Note: the PDK is modified. The flow below ran on ASAP7 with modified .lib files, in which the cells' delays, pin capacitances and power were randomly rescaled. The results are therefore not those of the original ASAP7. The other PDK files (.lef, .gds, wire RC) are unchanged.

### config.mk
export PLATFORM = asap7
export DESIGN_NAME = serial_sub_ctrl_flat
export DESIGN_NICKNAME = d
export VERILOG_FILES = /design/src/rtl/serial_sub_ctrl_pkg.sv /design/src/rtl/serial_sub_ctrl_if.sv /design/src/rtl/serial_sub_ctrl_fs_cell.sv /design/src/rtl/serial_sub_ctrl.sv /design/src/flat_wrapper.sv
export SDC_FILE = /design/constraint.sdc
export NUM_CORES = 1
export LEC_CHECK = 0
export BUFFER_PORTS_ARGS = -buffer_cell BUFx2_ASAP7_75t_R
export CORE_MARGIN = 2.5
export CORE_UTILIZATION = 35
export CORNER = WC
export CTS_CLUSTER_DIAMETER = 50
export DETAILED_ROUTE_END_ITERATION = 12
export HOLD_SLACK_MARGIN = 8.0
export PLACE_DENSITY = 0.59
export SYNTH_ARGS = -nofsm -noshare
export SYNTH_HDL_FRONTEND = slang
export SYNTH_SLANG_ARGS = --single-unit
export WC_NLDM_LIB_FILES = /design/modified/asap7sc7p5t_AO_RVT_SS_nldm_211120.lib /design/modified/asap7sc7p5t_INVBUF_RVT_SS_nldm_220122.lib /design/modified/asap7sc7p5t_OA_RVT_SS_nldm_211120.lib /design/modified/asap7sc7p5t_SIMPLE_RVT_SS_nldm_211120.lib /design/modified/asap7sc7p5t_SEQ_RVT_SS_nldm_220123.lib
### constraint.sdc
# times in ps, capacitances in fF
create_clock -name clk -period 565 [get_ports clk]
set_input_delay 0 -clock clk [delete_from_list [all_inputs] [get_ports clk]]
set_output_delay 0 -clock clk [all_outputs]
set_load 5 [all_outputs]
### src/rtl/serial_sub_ctrl_pkg.sv
// serial_sub_pkg: shared definitions for the bit-serial subtractor controller.
//   state_t  - controller state encoding (IDLE / RUN / DONE)
//   STATE_W  - width of the state encoding
package serial_sub_pkg;

   localparam int unsigned STATE_W = 2;

   typedef enum logic [STATE_W-1:0] {
      IDLE = 2'b00,
      RUN  = 2'b01,
      DONE = 2'b10
   } state_t;

endpackage

### src/rtl/serial_sub_ctrl_if.sv
// serial_sub_ctrl_if: operand/result handshake bundle for serial_sub_ctrl.
//   in_valid/in_ready/a/b          operand side (producer -> block)
//   out_valid/out_ready/diff/borrow_out  result side (block -> consumer)
//   busy                           block is stepping through the bits
// Modports: master = producer/consumer side, slave = the subtractor block.
interface serial_sub_ctrl_if #(
   parameter int unsigned W = 8
);
   logic         in_valid;
   logic         in_ready;
   logic [W-1:0] a;
   logic [W-1:0] b;
   logic         out_valid;
   logic         out_ready;
   logic [W-1:0] diff;
   logic         borrow_out;
   logic         busy;

   modport master (
      output in_valid, a, b, out_ready,
      input  in_ready, out_valid, diff, borrow_out, busy
   );

   modport slave (
      input  in_valid, a, b, out_ready,
      output in_ready, out_valid, diff, borrow_out, busy
   );
endinterface

### src/rtl/serial_sub_ctrl_fs_cell.sv
// fs_cell: 1-bit full subtractor, d = x - y - bin.
//   x, y  operand bits      bin   borrow in
//   d     difference bit    bout  borrow out
// Two half-subtract stages; the borrows of both stages are ORed.
module fs_cell (
   input  logic x,
   input  logic y,
   input  logic bin,
   output logic d,
   output logic bout
);
   logic d1;
   logic b1;
   logic b2;

   // first half-subtract: x - y
   assign d1 = x ^ y;
   assign b1 = ~x & y;

   // second half-subtract: d1 - bin
   assign d  = d1 ^ bin;
   assign b2 = ~d1 & bin;

   assign bout = b1 | b2;
endmodule

### src/rtl/serial_sub_ctrl.sv
// serial_sub_ctrl: bit-serial W-bit unsigned subtractor, diff = a - b,
// one bit per clock LSB first through a single fs_cell.
//   clk    rising-edge clock
//   rst_n  asynchronous active-low reset
//   bus    serial_sub_ctrl_if.slave: in_valid/in_ready/a/b operand handshake,
//          out_valid/out_ready/diff/borrow_out result handshake, busy.
// Optional build macro SERIAL_SUB_SAT_EN: a negative result (final borrow)
// saturates diff to 0; borrow_out still reports the borrow.
module serial_sub_ctrl
   import serial_sub_pkg::*;
#(
   parameter int unsigned W = 8
) (
   input  logic clk,
   input  logic rst_n,
   serial_sub_ctrl_if.slave bus
);
   localparam int unsigned CW = $clog2(W);

   state_t        state;
   state_t        state_nxt;

   logic [W-1:0]  a_sr;
   logic [W-1:0]  b_sr;
   logic [W-1:0]  res_sr;
   logic          bflop;
   logic [CW-1:0] count;
   logic [W-1:0]  diff_q;
   logic          borrow_q;

   logic          load;
   logic          step;
   logic          finish;
   logic          cell_d;
   logic          cell_b;
   logic [W-1:0]  res_nxt;

   fs_cell u_cell (
      .x    (a_sr[0]),
      .y    (b_sr[0]),
      .bin  (bflop),
      .d    (cell_d),
      .bout (cell_b)
   );

   // result register with the current bit shifted in at the MSB
   assign res_nxt = {cell_d, res_sr[W-1:1]};

   always_ff @(posedge clk or negedge rst_n) begin
      if (!rst_n) begin
         state <= IDLE;
      end else begin
         state <= state_nxt;
      end
   end

   always_comb begin
      state_nxt = state;
      load      = 1'b0;
      step      = 1'b0;
      finish    = 1'b0;
      case (state)
         IDLE: begin
            if (bus.in_valid) begin
               load      = 1'b1;
               state_nxt = RUN;
            end
         end
         RUN: begin
            step = 1'b1;
            // last of the W bit steps happens on this edge
            if (count == CW'(W - 1)) begin
               finish    = 1'b1;
               state_nxt = DONE;
            end
         end
         DONE: begin
            if (bus.out_ready) begin
               state_nxt = IDLE;
            end
         end
         default: state_nxt = IDLE;
      endcase
   end

   always_ff @(posedge clk or negedge rst_n) begin
      if (!rst_n) begin
         a_sr     <= '0;
         b_sr     <= '0;
         res_sr   <= '0;
         bflop    <= 1'b0;
         count    <= '0;
         diff_q   <= '0;
         borrow_q <= 1'b0;
      end else begin
         if (load) begin
            a_sr  <= bus.a;
            b_sr  <= bus.b;
            bflop <= 1'b0;
            count <= '0;
         end
         if (step) begin
            a_sr   <= {1'b0, a_sr[W-1:1]};
            b_sr   <= {1'b0, b_sr[W-1:1]};
            res_sr <= res_nxt;
            bflop  <= cell_b;
            count  <= count + CW'(1);
         end
         // outputs take the completed result on entry to DONE and hold it
         if (finish) begin
`ifdef SERIAL_SUB_SAT_EN
            diff_q <= cell_b ? '0 : res_nxt;
`else
            diff_q <= res_nxt;
`endif
            borrow_q <= cell_b;
         end
      end
   end

   assign bus.in_ready   = (state == IDLE);
   assign bus.out_valid  = (state == DONE);
   assign bus.busy       = (state == RUN);
   assign bus.diff       = diff_q;
   assign bus.borrow_out = borrow_q;
endmodule

### src/flat_wrapper.sv
// flat-port wrapper written by rule: the top's interface ports become plain ports
module serial_sub_ctrl_flat import serial_sub_pkg::*;
#(
   parameter int unsigned W = 8
)
  (clk, rst_n, bus_in_valid, bus_a, bus_b, bus_out_ready, bus_in_ready, bus_out_valid, bus_diff, bus_borrow_out, bus_busy);
  serial_sub_ctrl_if #(.W(W)) bus_i ();
  input  logic clk;
  input  logic rst_n;
  input wire logic [$bits(bus_i.in_valid)-1:0] bus_in_valid;
  input wire logic [$bits(bus_i.a)-1:0] bus_a;
  input wire logic [$bits(bus_i.b)-1:0] bus_b;
  input wire logic [$bits(bus_i.out_ready)-1:0] bus_out_ready;
  output wire logic [$bits(bus_i.in_ready)-1:0] bus_in_ready;
  output wire logic [$bits(bus_i.out_valid)-1:0] bus_out_valid;
  output wire logic [$bits(bus_i.diff)-1:0] bus_diff;
  output wire logic [$bits(bus_i.borrow_out)-1:0] bus_borrow_out;
  output wire logic [$bits(bus_i.busy)-1:0] bus_busy;
  assign bus_i.in_valid = bus_in_valid;
  assign bus_i.a = bus_a;
  assign bus_i.b = bus_b;
  assign bus_i.out_ready = bus_out_ready;
  assign bus_in_ready = bus_i.in_ready;
  assign bus_out_valid = bus_i.out_valid;
  assign bus_diff = bus_i.diff;
  assign bus_borrow_out = bus_i.borrow_out;
  assign bus_busy = bus_i.busy;
  serial_sub_ctrl #(.W(W)) u_core (.clk(clk), .rst_n(rst_n), .bus(bus_i));
endmodule
### asap7_excerpts/config.mk
# Some lines of asap7/config.mk
# The design's config.mk overrides what is set with ?=.
export DONT_USE_CELLS          = *x1p*_ASAP7* *xp*_ASAP7*
export DONT_USE_CELLS          += SDF* ICG*
export PLACE_DENSITY ?= 0.60
export MIN_ROUTING_LAYER       ?= M2
export MIN_CLK_ROUTING_LAYER   ?= M4
export MAX_ROUTING_LAYER       ?= M7
### asap7_excerpts/tech.lef
# Some lines of asap7/lef/asap7_tech_1x_201209.lef
LAYER M1
  TYPE ROUTING ;
  DIRECTION VERTICAL ;
  PITCH 0.036 ;
  WIDTH 0.018 ;
END M1
LAYER M2
  TYPE ROUTING ;
  DIRECTION HORIZONTAL ;
  WIDTH 0.018 ;
  PITCH 0.045 0.036 ;
END M2
LAYER M3
  TYPE ROUTING ;
  DIRECTION VERTICAL ;
  PITCH 0.036 ;
  WIDTH 0.018 ;
END M3
LAYER M4
  TYPE ROUTING ;
  DIRECTION HORIZONTAL ;
  PITCH 0.048 ;
  WIDTH 0.024 ;
END M4
LAYER M5
  TYPE ROUTING ;
  DIRECTION VERTICAL ;
  PITCH 0.048 ;
  WIDTH 0.024 ;
END M5
LAYER M6
  TYPE ROUTING ;
  DIRECTION HORIZONTAL ;
  PITCH 0.064 ;
  WIDTH 0.032 ;
END M6
LAYER M7
  TYPE ROUTING ;
  DIRECTION VERTICAL ;
  PITCH 0.064 ;
  WIDTH 0.032 ;
  TYPE ROUTING ;
  DIRECTION VERTICAL ;
END M7
# Some lines of asap7/lef/asap7sc7p5t_28_R_1x_220121a.lef
SITE asap7sc7p5t
  CLASS CORE ;
  SIZE 0.054 BY 0.270 ;
END asap7sc7p5t
### asap7_excerpts/setRC.tcl
# Some lines of asap7/setRC.tcl
# Resistance in kohm and capacitance in fF, per um of wire. Final timing uses extracted values instead.
set_layer_rc -layer M2 -resistance 4.62311E-02 -capacitance 1.84542E-01
set_layer_rc -layer M3 -resistance 3.63251E-02 -capacitance 1.53955E-01
set_layer_rc -layer M4 -resistance 2.03083E-02 -capacitance 1.89434E-01
set_layer_rc -layer M5 -resistance 1.93005E-02 -capacitance 1.71593E-01
set_layer_rc -layer M6 -resistance 1.18619E-02 -capacitance 1.76146E-01
set_layer_rc -layer M7 -resistance 1.25311E-02 -capacitance 1.47030E-01
set_wire_rc -signal -resistance 3.23151E-02 -capacitance 1.73323E-01
set_wire_rc -clock -resistance 5.13971E-02 -capacitance 1.44549E-01
### asap7_excerpts/modified/cells.lib
/* modified .lib: these are not the original PDK's values */
/* Excerpt of the modified library that the flow read. Cells: for some kinds of gate, the type with
   the most total area after synthesis of run 1. It also covers part of the worst setup path after
   synthesis of run 1. Delay tables are given for some arcs of that path, cut to the rows and
   columns near its slews and loads. Of an arc's conditions, only those that set its delay on the
   path are kept. The other tables are samples, cut to their first index points. Units and nominal
   conditions, the same in each file, are given once. Everything else is left out. */
/* /design/modified/asap7sc7p5t_AO_RVT_SS_nldm_211120.lib (modified) */
library (asap7sc7p5t_AO_RVT_SS_nldm_211120) {
  delay_model : table_lookup;
  capacitive_load_unit (1,ff);
  leakage_power_unit : "1pW";
  time_unit : "1ps";
  voltage_unit : "1V";
  input_threshold_pct_fall : 50;
  input_threshold_pct_rise : 50;
  nom_voltage : 0.63;
  output_threshold_pct_fall : 50;
  output_threshold_pct_rise : 50;
  slew_lower_threshold_pct_fall : 10;
  slew_lower_threshold_pct_rise : 10;
  slew_upper_threshold_pct_fall : 90;
  slew_upper_threshold_pct_rise : 90;
  lu_table_template (delay_template_7x7_x1) {
    variable_1 : input_net_transition;
    variable_2 : total_output_net_capacitance;
  }
  power_lut_template (power_template_7x7_x1) {
    variable_1 : input_transition_time;
    variable_2 : total_output_net_capacitance;
  }
  cell (AOI21x1_ASAP7_75t_R) {
    area : 0.11664;
    leakage_power () {
      value : 1682.16;
    }
    pin (Y) {
      direction : output;
      function : "(!A1 * !B) + (!A2 * !B)";
      max_capacitance : 23.04;
      timing () {
        related_pin : "B";
        timing_sense : negative_unate;
        timing_type : combinational;
        when : "(A1 * !A2)";
        cell_rise (delay_template_7x7_x1) {
          index_1 ("10, 20, 40");
          index_2 ("0.36, 0.72");
          values ( \
            "10.9466, 12.8586", \
            "13.3118, 15.1938", \
            "16.7001, 19.184" \
          );
        }
      }
      internal_power () {
        related_pin : "B";
        when : "(!A1 * !A2)";
        rise_power (power_template_7x7_x1) {
          index_1 ("5, 10");
          index_2 ("0.36, 0.72, 1.44");
          values ( \
            "0.278906, 0.282322, 0.285644", \
            "0.2741, 0.275911, 0.280612" \
          );
        }
      }
    }
    pin (A1) {
      direction : input;
      capacitance : 1.09122;
    }
    pin (A2) {
      direction : input;
      capacitance : 0.938473;
    }
    pin (B) {
      direction : input;
      capacitance : 1.13033;
    }
  }
}
/* /design/modified/asap7sc7p5t_INVBUF_RVT_SS_nldm_220122.lib (modified) */
library (asap7sc7p5t_INVBUF_RVT_SS_nldm_211120) {
  lu_table_template (delay_template_7x7_x1) {
    variable_1 : input_net_transition;
    variable_2 : total_output_net_capacitance;
  }
  cell (BUFx2_ASAP7_75t_R) {
    area : 0.0729;
    leakage_power () {
      value : 1621.87;
    }
    pin (Y) {
      direction : output;
      function : "A";
      max_capacitance : 92.16;
    }
    pin (A) {
      direction : input;
      capacitance : 0.64832;
    }
  }
  cell (BUFx8_ASAP7_75t_R) {
    area : 0.17496;
    pin (Y) {
      direction : output;
      function : "A";
      max_capacitance : 368.64;
      timing () {
        related_pin : "A";
        timing_sense : positive_unate;
        timing_type : combinational;
        cell_fall (delay_template_7x7_x1) {
          index_1 ("20, 40");
          index_2 ("5.76, 11.52, 23.04");
          values ( \
            "33.7694, 38.0895, 45.1208", \
            "39.7276, 43.9947, 51.0199" \
          );
        }
      }
    }
    pin (A) {
      direction : input;
      capacitance : 1.01863;
    }
  }
  cell (INVx1_ASAP7_75t_R) {
    area : 0.04374;
    leakage_power () {
      value : 360.651;
    }
    pin (Y) {
      direction : output;
      function : "!A";
      max_capacitance : 46.08;
    }
    pin (A) {
      direction : input;
      capacitance : 0.648218;
    }
  }
  cell (INVx2_ASAP7_75t_R) {
    area : 0.05832;
    pin (Y) {
      direction : output;
      function : "!A";
      max_capacitance : 92.16;
      timing () {
        related_pin : "A";
        timing_sense : negative_unate;
        timing_type : combinational;
        cell_fall (delay_template_7x7_x1) {
          index_1 ("40, 80, 160");
          index_2 ("5.76, 11.52, 23.04");
          values ( \
            "32.4554, 46.895, 75.6583", \
            "44.6057, 62.6673, 91.5815", \
            "61.0432, 86.6727, 122.968" \
          );
        }
      }
    }
    pin (A) {
      direction : input;
      capacitance : 1.24248;
    }
  }
}
/* /design/modified/asap7sc7p5t_OA_RVT_SS_nldm_211120.lib (modified) */
library (asap7sc7p5t_OA_RVT_SS_nldm_211120) {
  lu_table_template (delay_template_7x7_x1) {
    variable_1 : input_net_transition;
    variable_2 : total_output_net_capacitance;
  }
  power_lut_template (power_template_7x7_x1) {
    variable_1 : input_transition_time;
    variable_2 : total_output_net_capacitance;
  }
  cell (OA211x2_ASAP7_75t_R) {
    area : 0.11664;
    leakage_power () {
      value : 2177.38;
    }
    pin (Y) {
      direction : output;
      function : "(A1 * B * C) + (A2 * B * C)";
      max_capacitance : 92.16;
      timing () {
        related_pin : "A2";
        timing_sense : positive_unate;
        timing_type : combinational;
        cell_fall (delay_template_7x7_x1) {
          index_1 ("10, 20, 40, 80");
          index_2 ("1.44, 2.88");
          values ( \
            "57.0074, 63.9793", \
            "59.7962, 66.7516", \
            "66.4047, 73.3595", \
            "80.4212, 87.3587" \
          );
        }
      }
      internal_power () {
        related_pin : "C";
        when : "(!A1 * A2 * B)";
        rise_power (power_template_7x7_x1) {
          index_1 ("5, 10, 20");
          index_2 ("1.44, 2.88, 5.76");
          values ( \
            "0.181697, 0.186459, 0.193229", \
            "0.180843, 0.185618, 0.192451", \
            "0.179338, 0.184493, 0.19123" \
          );
        }
      }
    }
    pin (A1) {
      direction : input;
      capacitance : 0.398216;
    }
    pin (A2) {
      direction : input;
      capacitance : 0.423635;
    }
    pin (B) {
      direction : input;
      capacitance : 0.321149;
    }
    pin (C) {
      direction : input;
      capacitance : 0.330137;
    }
  }
}
/* /design/modified/asap7sc7p5t_SIMPLE_RVT_SS_nldm_211120.lib (modified) */
library (asap7sc7p5t_SIMPLE_RVT_SS_nldm_211120) {
  lu_table_template (delay_template_7x7_x1) {
    variable_1 : input_net_transition;
    variable_2 : total_output_net_capacitance;
  }
  cell (AND3x1_ASAP7_75t_R) {
    area : 0.08748;
    leakage_power () {
      value : 1176.08;
    }
    pin (Y) {
      direction : output;
      function : "(A * B * C)";
      max_capacitance : 46.08;
      timing () {
        related_pin : "A";
        timing_sense : positive_unate;
        timing_type : combinational;
        cell_rise (delay_template_7x7_x1) {
          index_1 ("5, 10, 20");
          index_2 ("0.72, 1.44");
          values ( \
            "40.1301, 47.4304", \
            "41.6449, 48.9021", \
            "45.1172, 52.3957" \
          );
        }
      }
    }
    pin (A) {
      direction : input;
      capacitance : 0.702295;
    }
    pin (B) {
      direction : input;
      capacitance : 0.65425;
    }
    pin (C) {
      direction : input;
      capacitance : 0.653239;
    }
  }
  cell (FAx1_ASAP7_75t_R) {
    area : 0.20412;
    leakage_power () {
      value : 2759.11;
    }
    pin (CON) {
      direction : output;
      function : "(!A * !B) + (!A * !CI) + (!B * !CI)";
      max_capacitance : 46.08;
      timing () {
        related_pin : "A";
        timing_sense : negative_unate;
        timing_type : combinational;
        cell_rise (delay_template_7x7_x1) {
          index_1 ("5, 10, 20");
          index_2 ("0.72, 1.44, 2.88");
          values ( \
            "26.9924, 35.6276, 52.7528", \
            "28.5691, 37.2307, 54.3969", \
            "31.3542, 40.0465, 57.1967" \
          );
        }
      }
    }
    pin (SN) {
      direction : output;
      function : "(A * B * !CI) + (A * !B * CI) + (!A * B * CI) + (!A * !B * !CI)";
      max_capacitance : 46.08;
    }
    pin (A) {
      direction : input;
      capacitance : 2.03452;
    }
    pin (B) {
      direction : input;
      capacitance : 2.22612;
    }
    pin (CI) {
      direction : input;
      capacitance : 1.68928;
    }
  }
  cell (NAND2x1_ASAP7_75t_R) {
    area : 0.08748;
    leakage_power () {
      value : 632.338;
    }
    pin (Y) {
      direction : output;
      function : "(!A) + (!B)";
      max_capacitance : 46.08;
    }
    pin (A) {
      direction : input;
      capacitance : 0.906401;
    }
    pin (B) {
      direction : input;
      capacitance : 0.905955;
    }
  }
  cell (NAND2x2_ASAP7_75t_R) {
    area : 0.1458;
    pin (Y) {
      direction : output;
      function : "(!A) + (!B)";
      max_capacitance : 92.16;
      timing () {
        related_pin : "A";
        timing_sense : negative_unate;
        timing_type : combinational;
        cell_rise (delay_template_7x7_x1) {
          index_1 ("40, 80, 160");
          index_2 ("5.76, 11.52");
          values ( \
            "39.0938, 56.4037", \
            "52.2011, 70.2008", \
            "71.0105, 95.5696" \
          );
        }
      }
    }
    pin (A) {
      direction : input;
      capacitance : 1.7554;
    }
    pin (B) {
      direction : input;
      capacitance : 1.87273;
    }
  }
  cell (NOR2x1_ASAP7_75t_R) {
    area : 0.08748;
    leakage_power () {
      value : 892.67;
    }
    pin (Y) {
      direction : output;
      function : "(!A * !B)";
      max_capacitance : 46.08;
      timing () {
        related_pin : "A";
        timing_sense : negative_unate;
        timing_type : combinational;
        cell_rise (delay_template_7x7_x1) {
          index_1 ("5, 10, 20");
          index_2 ("0.72, 1.44, 2.88");
          values ( \
            "17.0125, 22.6857, 33.9081", \
            "19.0037, 24.7189, 35.9874", \
            "22.4507, 28.2086, 39.5457" \
          );
        }
      }
    }
    pin (A) {
      direction : input;
      capacitance : 0.902597;
    }
    pin (B) {
      direction : input;
      capacitance : 0.917428;
    }
  }
  cell (OR3x1_ASAP7_75t_R) {
    area : 0.08748;
    leakage_power () {
      value : 1009.46;
    }
    pin (Y) {
      direction : output;
      function : "(A) + (B) + (C)";
      max_capacitance : 46.08;
      timing () {
        related_pin : "A";
        timing_sense : positive_unate;
        timing_type : combinational;
        cell_rise (delay_template_7x7_x1) {
          index_1 ("5, 10, 20");
          index_2 ("0.72, 1.44");
          values ( \
            "18.6733, 23.4039", \
            "20.3661, 25.12", \
            "23.7421, 28.4708" \
          );
        }
      }
    }
    pin (A) {
      direction : input;
      capacitance : 0.691966;
    }
    pin (B) {
      direction : input;
      capacitance : 0.643738;
    }
    pin (C) {
      direction : input;
      capacitance : 0.644394;
    }
  }
  cell (TIEHIx1_ASAP7_75t_R) {
    area : 0.04374;
    leakage_power () {
      value : 0.699682;
    }
    pin (H) {
      direction : output;
      function : "1";
    }
  }
}
/* /design/modified/asap7sc7p5t_SEQ_RVT_SS_nldm_220123.lib (modified) */
library (asap7sc7p5t_SEQ_RVT_SS_nldm_220123) {
  lu_table_template (delay_template_7x7) {
    variable_1 : input_net_transition;
    variable_2 : total_output_net_capacitance;
  }
  power_lut_template (passive_power_template_7x1) {
    variable_1 : input_transition_time;
  }
  cell (DFFASRHQNx1_ASAP7_75t_R) {
    area : 0.37908;
    leakage_power () {
      value : 2002.19;
    }
    pin (QN) {
      direction : output;
      function : "IQN";
      max_capacitance : 46.08;
      timing () {
        related_pin : "CLK";
        timing_sense : non_unate;
        timing_type : rising_edge;
        cell_rise (delay_template_7x7) {
          index_1 ("5, 10, 20");
          index_2 ("1.44, 2.88");
          values ( \
            "103.592, 120.31", \
            "105.894, 122.608", \
            "110.515, 127.23" \
          );
        }
      }
    }
    pin (CLK) {
      direction : input;
      capacitance : 0.48172;
      internal_power () {
        when : "(!D * !RESETN * !SETN * !QN)";
        rise_power (passive_power_template_7x1) {
          index_1 ("5, 10");
          values ( \
            "0.214391, 0.212803" \
          );
        }
      }
    }
    pin (D) {
      direction : input;
      capacitance : 0.58587;
    }
    pin (RESETN) {
      direction : input;
      capacitance : 0.781468;
    }
    pin (SETN) {
      direction : input;
      capacitance : 1.13932;
    }
    ff (IQN,IQNN) {
      clear : "!SETN";
      clocked_on : "CLK";
      next_state : "!D";
      preset : "!RESETN";
    }
  }
}
# results with the modified .lib
# The excerpt's cells in the synthesized netlist of run 1
# synth_cells_by_type
cell	count	area_um2
DFFASRHQNx1	38	14.405
AOI21x1	20	2.333
OA211x2	14	1.633
INVx1	29	1.268
OR3x1	14	1.225
NAND2x1	9	0.787
AND3x1	7	0.612
BUFx2	5	0.364
FAx1	1	0.204
BUFx8	1	0.175
NOR2x1	2	0.175
NAND2x2	1	0.146
INVx2	2	0.117
TIEHIx1	1	0.044
other types (12)	35	3.674
total	179	27.163

# Worst setup path after synthesis of run 1, arc by arc
# No wires, ideal clock.
# synth_path_start
path_type	flip-flop to flip-flop
launch_clk_at_ps	0.0
# synth_arcs
cell	pins	edge_in_out	input_slew_ps	load_fF	arc_delay_ps	out_arrival_ps
DFFASRHQNx1	CLK to QN	rise to rise	0.0	2.68	115.6	115.6
INVx2	A to Y	rise to fall	73.5	6.90	46.1	161.7
NAND2x2	A to Y	fall to rise	51.0	11.32	59.6	221.3
INVx5	A to Y	rise to fall	90.7	4.40	27.1	248.4
BUFx8	A to Y	fall to fall	29.7	9.58	39.5	287.9
OA211x2	A2 to Y	fall to fall	20.0	1.13	58.3	346.2
AOI21x1	B to Y	fall to rise	26.1	0.59	15.6	361.8
# synth_path_end
t_arrival_ps	361.8
t_required_ps	519.0
slack_ps	157.2

# results with the modified .lib
==> results of run 1 <==
-- logic make-up (layout without fill, tap and decap cells) --
kind of cell,count (synthesis),after routing,synth area share (%)
AO/OA/AOI/OAI,58,58,23.8
AND/OR/NAND/NOR,41,41,13.7
buffers and inverters,40,119,8.53
flip-flops,38,38,53.0
adder cells (fa/ha/maj),1,1,0.751
other,1,38,0.161
-- state kept, by name (all words and copies together) (netlist names) --
| register | count |
|---|---|
| u_core.a_sr | 8 |
| u_core.b_sr | 8 |
| u_core.bus.diff | 8 |
| u_core.res_sr | 7 |
| u_core.count | 3 |
| u_core.state | 2 |
| u_core.bflop | 1 |
| u_core.bus.borrow_out | 1 |
-- worst paths after layout --
kind | from | endpoint
min | rst_n | u_core.b_sr[7]$_DFFE_PN0P_
max reg2reg | u_core.state[0]$_DFFE_PN0P_ | u_core.bus.diff[7]$_DFFE_PN0P_
max | u_core.state[0]$_DFFE_PN0P_ | u_core.bus.diff[7]$_DFFE_PN0P_
min reg2reg | u_core.b_sr[5]$_DFFE_PN0P_ | u_core.b_sr[5]$_DFFE_PN0P_
max in group asynchronous | rst_n | u_core.count[2]$_DFFE_PN0P_
min in group clk | bus_b[3] | u_core.b_sr[3]$_DFFE_PN0P_
-- power by group through the flow --
stage                     registers [mW]  logic, mW  clock network, mW
after floorplan                    0.134      0.178                  0
after global routing               0.137      0.215             0.0524
after CTS                          0.135      0.206             0.0504
final                              0.135      0.204             0.0498
after detailed placement           0.137      0.200                  0
after global placement             0.137      0.199                  0
-- cells in the mapped netlist --
library cell / instances
DFFASRHQNx1: 38
INVx1: 29
AOI21x1: 20
OA211x2: 14
OR3x1: 14
OA21x2: 12
NAND2x1: 9
AND3x1: 7
AO21x1: 5
BUFx2: 5
AND2x2: 4
OAI21x1: 4
BUFx6f: 2
INVx2: 2
NOR2x1: 2
OR4x1: 2
AO21x2: 1
AO32x1: 1
BUFx8: 1
FAx1: 1
INVx5: 1
NAND2x2: 1
NOR2x2: 1
OAI22x1: 1
OR2x2: 1
TIEHIx1: 1
-- layout make-up --
| class | instances | area [um2] |
|---|---|---|
| clock buffer | 6 | 0.802 |
| clock inverter | 2 | 0.146 |
| fill | 433 | 36.8 |
| inverter | 32 | 1.49 |
| multi-input combinational | 100 | 10.4 |
| sequential | 38 | 14.4 |
| tap | 62 | 1.81 |
| tie | 38 | 1.66 |
| timing repair buffer | 79 | 5.76 |
-- critical path: stages, from the launching register on --
cell and delay [ps]:
DFFASRHQNx1 147, BUFx2 50, OR4x1 72, NOR2x2 80
AND2x2 69, AO21x2 20
-- metrics by stage --
stage / hold WS [ps] / total power, mW / cells / area (um2) / utilization (%)
CTS: 11.4 / 0.392 / 357 / 36.5 / 49.8
global route: 10.9 / 0.405 / 357 / 36.5 / 49.8
detailed placement: 24.6 / 0.337 / 305 / 32.3 / 44.1
finish: 13.5 / 0.389 / 357 / 36.5 / 49.8
floorplan: -35.0 / 0.313 / 216 / 28.8 / -
global placement: 24.3 / 0.336 / 305 / 32.3 / 44.1
-- layer usage --
| metal | part of all wire, % | GRT usage, % | up-vias |
|---|---|---|---|
| M7 | 0 | 0 | - |
| M6 | 0 | 0 | 0 |
| M5 | 3.3 | 1.02 | 0 |
| M4 | 9.7 | 2.06 | 23 |
| M3 | 49 | 7.15 | 86 |
| M2 | 38 | 7.63 | 1105 |
| M1 | - | - | 785 |
==> results.ini, run 1 <==
[worst_setup_path]
reg2reg_depth=5
startpoint_type=register
crit_arrival_ps=506
crit_type=register to register
crit_path_end_kind=register
r2r_slack_ps=94
cp.required_ps=601
crit_fanout=18

[global_routing]
grt_pass1_vias=1943
grt_overflow=0
grt_usage_pct=3.66
grt_max_degree=39
grt_first_pass_wirelength_um=943

[clock_network]
ctsHtreeMaxLevel=2
cts-resized-gates=0
clkSlewWorstSetupHoldPaths_ps=51
clkSinkCount=38
numCtsBuffers=5
cts_buffer_depth=2
insertion_delay_ps=66
cts_tree=built
cts_root_buf=BUFx2
cts_hold_buf=44
postCtsSetupBuffers=0

[pwr]
p_sw_mw=0.145
powerDensity_nw_per_um2=10700
leakage_nw=236
power_frac_comb_pct=52.5
p_int_mw=0.243
vdd_ir_drop_max_uv=2220
p_sw_share_pct=37.4
power_frac_seq_pct=34.7
clkPwrFrac_pct=12.8

[route]
wl_m2_um=210
ant_nets=0
dr.first_iter.drc_count=65
via_count=1999
first_pass_iters=4
drc=0
wl_per_cell_um=1.54
route.m4.wl_um=53
routed_wl_um=549
viasPerCell=5.60
m3_length_um=267

[cells_and_area]
layout_common_cells=84 x BUFx2, 38 x DFFASRHQNx1, 38 x TIEHIx1
final_common_cell=BUFx2
nNetsFinal=315
num_antenna_cells=0
layout-drive-gt1-share_pct=42.0
area_growth_pct=34.2

[sta]
setup_viol=0
finalCritPeriodShare_pct=83.3
clock.fmax_mhz=2120
min_period_ps=471
hold_viol=0
fin_setup_tns_ps=0
rsz0062_at_grt=false
setup_slack_ps=94.2
maxSlewViolCount=0
max_slew_margin_pct=30.0
worstMarginPinSlew_ps=224
fin_skew_ps=7.37

[flow_run]
maxCapViolCount=0

[synthesis]
ys_seq_elements=38
yosysUniqueCellTypes=26
seq_area_frac_synth_pct=53.0
synth.avg_cell_area_um2=0.152
synth_top_cell_area_share_pct=53.0
synth_top_area_cell=DFFASRHQNx1
synth.area.top_cells=DFFASRHQNx1 53%, AOI21x1 8.6%, OA211x2 6.0%
syn_inst=179
ys_warn_count=1
netlist_area_um2=27.2

[die]
die_area_um2=191
core_um2=73.2
die_w_um=13.8
row_count=31
initial_core_util_pct=37.1
ios=32
dieHeight_um=13.8

[placement]
pre_cts_ws_ps=103
port_buffers=31
gp_congestion=0.518
dpl.hpwl_um=380

[outcome]
outcome=finished clean

[hold_path]
hold_class=primary input to async pin

No activity file was read; power rests on OpenSTA's default activity.
==> run 2, diff against run 1 <==
--- a/config.mk
+++ b/config.mk
@@ -12,7 +12,7 @@
 export CTS_CLUSTER_DIAMETER = 50
 export DETAILED_ROUTE_END_ITERATION = 12
 export HOLD_SLACK_MARGIN = 8.0
-export PLACE_DENSITY = 0.59
+export PLACE_DENSITY = 0.61
 export SYNTH_ARGS = -nofsm -noshare
 export SYNTH_HDL_FRONTEND = slang
 export SYNTH_SLANG_ARGS = --single-unit
==> constraint.sdc (replaced) <==
# times in ps, capacitances in fF
create_clock -name clk -period 393 [get_ports clk]
set_input_delay 0 -clock clk [delete_from_list [all_inputs] [get_ports clk]]
set_output_delay 0 -clock clk [all_outputs]
set_load 5 [all_outputs]
# results with the modified .lib
==> run 2 against run 1 <==
Against the previous run: maximum frequency is 23% higher; worst hold slack worse by 2.4 ps; register-to-register slack worse by 83 ps; design area increased by 2.2%; critical path depth did not move; clock skew grew 1.0 ps; global-route usage is 0.11 points lower; largest power group unchanged; die area did not move; worst setup slack worse by 83 ps; first-iteration DRC count shrank 26%.
==> results.ini, run 2 (synthesis gave the netlist of run 1 again) <==
[global_routing]
grt_pass1_vias=1892  ; -2.6%
grt_usage_pct=3.55  ; -0.11 points
grt_max_degree=39  ; unchanged
grt_overflow=0  ; unchanged
grt_first_pass_wirelength_um=893  ; -5.3%

[placement]
gp_congestion=0.509  ; -1.7%
port_buffers=31  ; unchanged
placed_area_um2=32.9  ; +1.9%
placedCellCount=313  ; +2.6%
dpl.hpwl_um=378  ; -0.55%

[sta]
rsz0062_at_grt=false
worstMarginPinSlew_ps=228  ; +4.32 ps
min_period_ps=382  ; -89.2 ps
max_slew_margin_pct=28.7  ; -1.4 points
clock.fmax_mhz=2620  ; +23%
hold_viol=0  ; unchanged
fin_setup_tns_ps=0  ; unchanged
maxSlewViolCount=0  ; unchanged
fin_skew_ps=8.36  ; +0.995 ps
setup_viol=0  ; unchanged
finalCritPeriodShare_pct=97.1  ; +14 points

[outcome]
outcome=finished clean

[clock_network]
clkSinkCount=38  ; unchanged
cts_buffer_depth=2  ; unchanged
cts_tree=built
clkSlewWorstSetupHoldPaths_ps=49  ; -2 ps
cts_root_buf=BUFx2
numCtsBuffers=5  ; unchanged
insertion_delay_ps=67  ; about the same
ctsHtreeMaxLevel=2  ; unchanged

[worst_setup_path]
crit_type=register to register
cp.buffers_inverters=2  ; +1
startpoint_type=register
slowest_delay_ps=147  ; about the same
cp_cell_sequence=OR4x1, NOR2x2, BUFx2, AO21x1, BUFx2
cpMostUsedCell=BUFx2
crit_family=flip-flops
cp.required_ps=425  ; -176 ps
crit_fanout=7  ; -11
crit_path_end_kind=register
crit_arrival_ps=413  ; -93 ps
crit_slowest_cell=DFFASRHQNx1

[route]
via_count=2028  ; +1.5%
viasPerCell=5.48  ; -2.1%
routed_wl_um=559  ; +1.8%
first_pass_iters=4  ; unchanged
drc=0  ; unchanged
route.m4.wl_um=52  ; -1.9%
m3_length_um=261  ; -2.2%
wl_m2_um=210  ; unchanged
wl_per_cell_um=1.51  ; -1.8%
dr.first_iter.drc_count=48  ; -26%
ant_nets=0  ; unchanged

[die]
core_um2=73.2  ; unchanged
die_area_um2=191  ; unchanged
dieHeight_um=13.8  ; unchanged
row_count=31  ; unchanged
initial_core_util_pct=37.1  ; unchanged
ios=32  ; unchanged
die_w_um=13.8  ; unchanged

[pwr]
leakage_nw=250  ; +5.9%
vdd_ir_drop_max_uv=2830  ; +28%
total_power_mw=0.558  ; +43%
powerDensity_nw_per_um2=15000  ; +40%

[cells_and_area]
layout_common_cells=91 x BUFx2, 38 x DFFASRHQNx1, 38 x TIEHIx1
nNetsFinal=328  ; +4.1%
area_growth_pct=37.2
num_antenna_cells=0  ; unchanged
final_common_cell=BUFx2
stdcell_count=370  ; +3.6%
layout-drive-gt1-share_pct=44.5  ; +2.4 points
fin_area_um2=37.3  ; +2.2%

[hold_path]
hold_class=primary input to register

[flow_run]
maxCapViolCount=0  ; unchanged

==> run 2: cell count changes in the layout (fill, tap and decap cells not counted), sizes merged <==
cell / before / now
OA21: 12 / 13
BUF: 85 / 97
==> run 2: worst reg2reg max path, stage delays in order, from the launching register on <==
cell and delay (ps):
DFFASRHQNx1 147, OR4x1 84, NOR2x2 33, BUFx2 40, AO21x1 25, BUFx2 20
==> run 2: cell type report <==
type                    count  area (um2)
tie cells                  38        1.66
clock inverters             2       0.146
well taps                  62        1.81
inverters                  32        1.49
flip-flops and latches     38        14.4
fillers                   428        35.9
repair buffers             91        6.74
clock buffers               6       0.539
multi-input cells         101        10.5
==> run 2: metal layers <==
metal / part of all wire [%] / vias up / global-route usage, %
M1: - / 813 / -
M2: 38 / 1105 / 7.41
M3: 47 / 82 / 6.54
M4: 9.3 / 28 / 1.86
M5: 6.3 / 0 / 1.66
M6: 0 / 0 / 0
M7: 0 / - / 0
==> run 2: per-stage QoR <==
stage               worst slack (ps)  hold slack (ps)  utilization [%]
floorplan                      -12.3            -35.0                -
global placement                7.43             23.9             45.0
detailed placement              2.09             24.8             45.0
CTS                            0.933             8.55             50.4
global route                    3.91             9.04             50.9
finish                          11.5             11.1             50.9
==> run 2: repair_timing <==
item,CTS,global route
gates cloned,0,1
resized for setup,1,4
endpoints found under the hold margin,55,1
setup buffers,0,2
endpoints found under the setup margin,5,21
hold buffers,45,1
pin swaps,0,1
==> run 2: power breakdown <==
| group | leakage (nW) | switching [mW] | internal [mW] | total, mW |
|---|---|---|---|---|
| Sequential | 46.9 | 0.0327 | 0.158 | 0.190 |
| Clock | 7.97 | 0.0332 | 0.0212 | 0.0545 |
| Combinational | 196 | 0.145 | 0.167 | 0.313 |
==> run 2: final timing paths <==
kind                                        startpoint                        endpoint  slack (ps)  cells past startpoint
hold / removal                                bus_a[5]      u_core.a_sr[5]$_DFFE_PN0P_          11                      6
hold reg to reg             u_core.b_sr[4]$_DFFE_PN0P_      u_core.b_sr[4]$_DFFE_PN0P_          94                      1
setup / recovery           u_core.state[0]$_DFFE_PN0P_     u_core.state[1]$_DFFE_PN0P_          11                      5
min in group asynchronous                        rst_n      u_core.a_sr[3]$_DFFE_PN0P_          15                      5
max in group asynchronous                        rst_n  u_core.bus.diff[1]$_DFFE_PN0P_         306                      5
setup reg to reg           u_core.state[0]$_DFFE_PN0P_     u_core.state[1]$_DFFE_PN0P_          11                      5
==> run 3, diff against run 2 <==
--- a/config.mk
+++ b/config.mk
@@ -5,14 +5,18 @@
 export SDC_FILE = /design/constraint.sdc
 export NUM_CORES = 1
 export LEC_CHECK = 0
+export ABC_AREA = 0
 export BUFFER_PORTS_ARGS = -buffer_cell BUFx2_ASAP7_75t_R
+export CELL_PAD_IN_SITES_DETAIL_PLACEMENT = 0
+export CELL_PAD_IN_SITES_GLOBAL_PLACEMENT = 1
 export CORE_MARGIN = 2.5
 export CORE_UTILIZATION = 35
 export CORNER = WC
 export CTS_CLUSTER_DIAMETER = 50
 export DETAILED_ROUTE_END_ITERATION = 12
 export HOLD_SLACK_MARGIN = 8.0
-export PLACE_DENSITY = 0.61
+export PLACE_DENSITY = 0.71
+export SLEW_MARGIN = 20
 export SYNTH_ARGS = -nofsm -noshare
 export SYNTH_HDL_FRONTEND = slang
 export SYNTH_SLANG_ARGS = --single-unit
# results with the modified .lib
==> run 3 against run 2 <==
Against the previous run: largest cell class unchanged; global-route usage increased by 0.074 points; register-to-register slack is essentially flat; design area grew 0.16%; critical endpoint is now u_core.b_sr[6]$_DFFE_PN0P_.
==> results.ini, run 3 (synthesis gave the netlist of run 1 again) <==
[outcome]
outcome=finished clean

[hold_path]
hold_class=primary input to register
hold_depth=6  ; unchanged

[sta]
clock.fmax_mhz=2620  ; about the same
min_period_ps=381  ; -0.335 ps
hold_viol=0  ; unchanged
whs_ps=12.5  ; +1.34 ps
rsz0062_at_grt=false
setup_viol=0  ; unchanged
max_slew_margin_pct=28.9  ; +0.22 points
finalCritPeriodShare_pct=97.0  ; about the same
maxSlewViolCount=0  ; unchanged
fin_skew_ps=7.01  ; -1.36 ps
worstMarginPinSlew_ps=228  ; -0.694 ps
setup_slack_ps=11.8  ; +0.335 ps

[worst_setup_path]
crit_type=register to register
startpoint_type=register
crit_arrival_ps=415  ; +2 ps
crit_fanout=18  ; +11
reg2reg_depth=5  ; unchanged
cp.required_ps=427  ; +2 ps
crit_path_end_kind=register

[global_routing]
grt_first_pass_wirelength_um=928  ; +3.9%
grt_max_degree=39  ; unchanged
grt_overflow=0  ; unchanged
grt_pass1_vias=1889  ; -0.16%
grt_usage_pct=3.63  ; +0.074 points

[cells_and_area]
final_common_cell=BUFx2
nNetsFinal=326  ; -0.61%
layout-drive-gt1-share_pct=44.1  ; -0.36 points
num_antenna_cells=0  ; unchanged
layout_common_cells=91 x BUFx2, 38 x DFFASRHQNx1, 38 x TIEHIx1
fillers=425  ; -0.70%
fin_area_um2=37.3  ; +0.16%
area_growth_pct=37.5

[clock_network]
clkSlewWorstSetupHoldPaths_ps=47  ; -2 ps
cts-resized-gates=0  ; -1
ctsHtreeMaxLevel=2  ; unchanged
insertion_delay_ps=66  ; about the same
clkSinkCount=38  ; unchanged
cts_tree=built
cts_buffer_depth=2  ; unchanged
numCtsBuffers=5  ; unchanged
cts_root_buf=BUFx2

[route]
route.m4.wl_um=53  ; +1.9%
wl_m2_um=211  ; +0.48%
via_count=2013  ; -0.74%
routed_wl_um=550  ; -1.6%
drc=0  ; unchanged
ant_nets=0  ; unchanged
m3_length_um=263  ; +0.77%
dr.first_iter.drc_count=75  ; +56%
wl_per_cell_um=1.49  ; -1.1%
viasPerCell=5.47  ; -0.20%
first_pass_iters=4  ; unchanged

[placement]
placed_area_um2=33.2  ; +0.84%
gp_congestion=0.492  ; -3.4%
port_buffers=31  ; unchanged
pre_cts_ws_ps=10.3  ; +8.17 ps
dpl.hpwl_um=386  ; +2.2%

[die]
core_um2=73.2  ; unchanged
row_count=31  ; unchanged
dieHeight_um=13.8  ; unchanged
die_w_um=13.8  ; unchanged
die_area_um2=191  ; unchanged
ios=32  ; unchanged
initial_core_util_pct=37.1  ; unchanged

[pwr]
powerDensity_nw_per_um2=15200  ; +1.5%
total_power_mw=0.567  ; +1.6%
leakage_nw=254  ; +1.3%
vdd_ir_drop_max_uv=3490  ; +23%

[flow_run]
maxCapViolCount=0  ; unchanged

[run 3: cell types whose count changed in the layout (fill, tap and decap cells not counted)]
cell    delta
BUFx10     +2
BUFx3      -2
OA21x2     -1
BUFx8      -1
BUFx6f     +2
INVx3      -1
BUFx5      -1
[run 3: metal layers]
| layer | GRT usage, % | vias up | part of all wire (%) |
|---|---|---|---|
| M1 | - | 807 | - |
| M2 | 7.87 | 1118 | 38 |
| M3 | 6.73 | 71 | 48 |
| M4 | 2.08 | 17 | 9.6 |
| M5 | 1.08 | 0 | 3.8 |
| M6 | 0 | 0 | 0 |
| M7 | 0 | - | 0 |
[run 3: report_power, final]
group | total [mW] | switching, mW | internal (mW) | leakage [nW]
logic | 0.310 | 0.144 | 0.166 | 195
clock network | 0.0658 | 0.0338 | 0.0320 | 11.9
registers | 0.191 | 0.0329 | 0.158 | 46.9
[run 3: worst paths after layout]
check / start / to / slack (ps)
hold reg to reg: u_core.b_sr[4]$_DFFE_PN0P_ / u_core.b_sr[4]$_DFFE_PN0P_ / 93
setup reg to reg: u_core.state[1]$_DFFE_PN0P_ / u_core.b_sr[6]$_DFFE_PN0P_ / 12
hold / removal: bus_a[2] / u_core.a_sr[2]$_DFFE_PN0P_ / 12
max in group asynchronous: rst_n / u_core.a_sr[1]$_DFFE_PN0P_ / 306
min in group asynchronous: rst_n / u_core.bus.diff[5]$_DFFE_PN0P_ / 15
setup / recovery: u_core.state[1]$_DFFE_PN0P_ / u_core.b_sr[6]$_DFFE_PN0P_ / 12
[run 3: repair_timing]
| item | CTS | global route |
|---|---|---|
| hold buffers | 44 | 0 |
| hold endpoints to repair | 55 | 0 |
| setup buffers | 0 | 1 |
| endpoints found under the setup margin | 0 | 10 |
[run 3: cell type report]
type / instances / area, um2 / area share (%)
sequential: 38 / 14.4 / 38.6
tie: 38 / 1.66 / 4.45
tap: 62 / 1.81 / 4.84
multi-input combinational: 100 / 10.4 / 27.8
timing repair buffer: 90 / 6.74 / 18.0
clock buffer: 7 / 0.773 / 2.07
inverter: 32 / 1.49 / 3.98
clock inverter: 1 / 0.0729 / 0.195
[run 3: worst max-delay path: stages, from the launching register on]
cell         delay (ps)
DFFASRHQNx1         153
BUFx2                53
NAND2x2              30
INVx5                26
OA211x2              65
AOI21x1              16
[run 3: metrics by stage]
| stage | TNS, ps | std cells | util (%) |
|---|---|---|---|
| after CTS | 0 | 367 | 50.9 |
| after global routing | 0 | 368 | 51.0 |
| final | 0 | 368 | 51.0 |
| after global placement | 0 | 315 | 45.3 |
| after floorplan | -136 | 216 | - |
| after detailed placement | 0 | 315 | 45.3 |
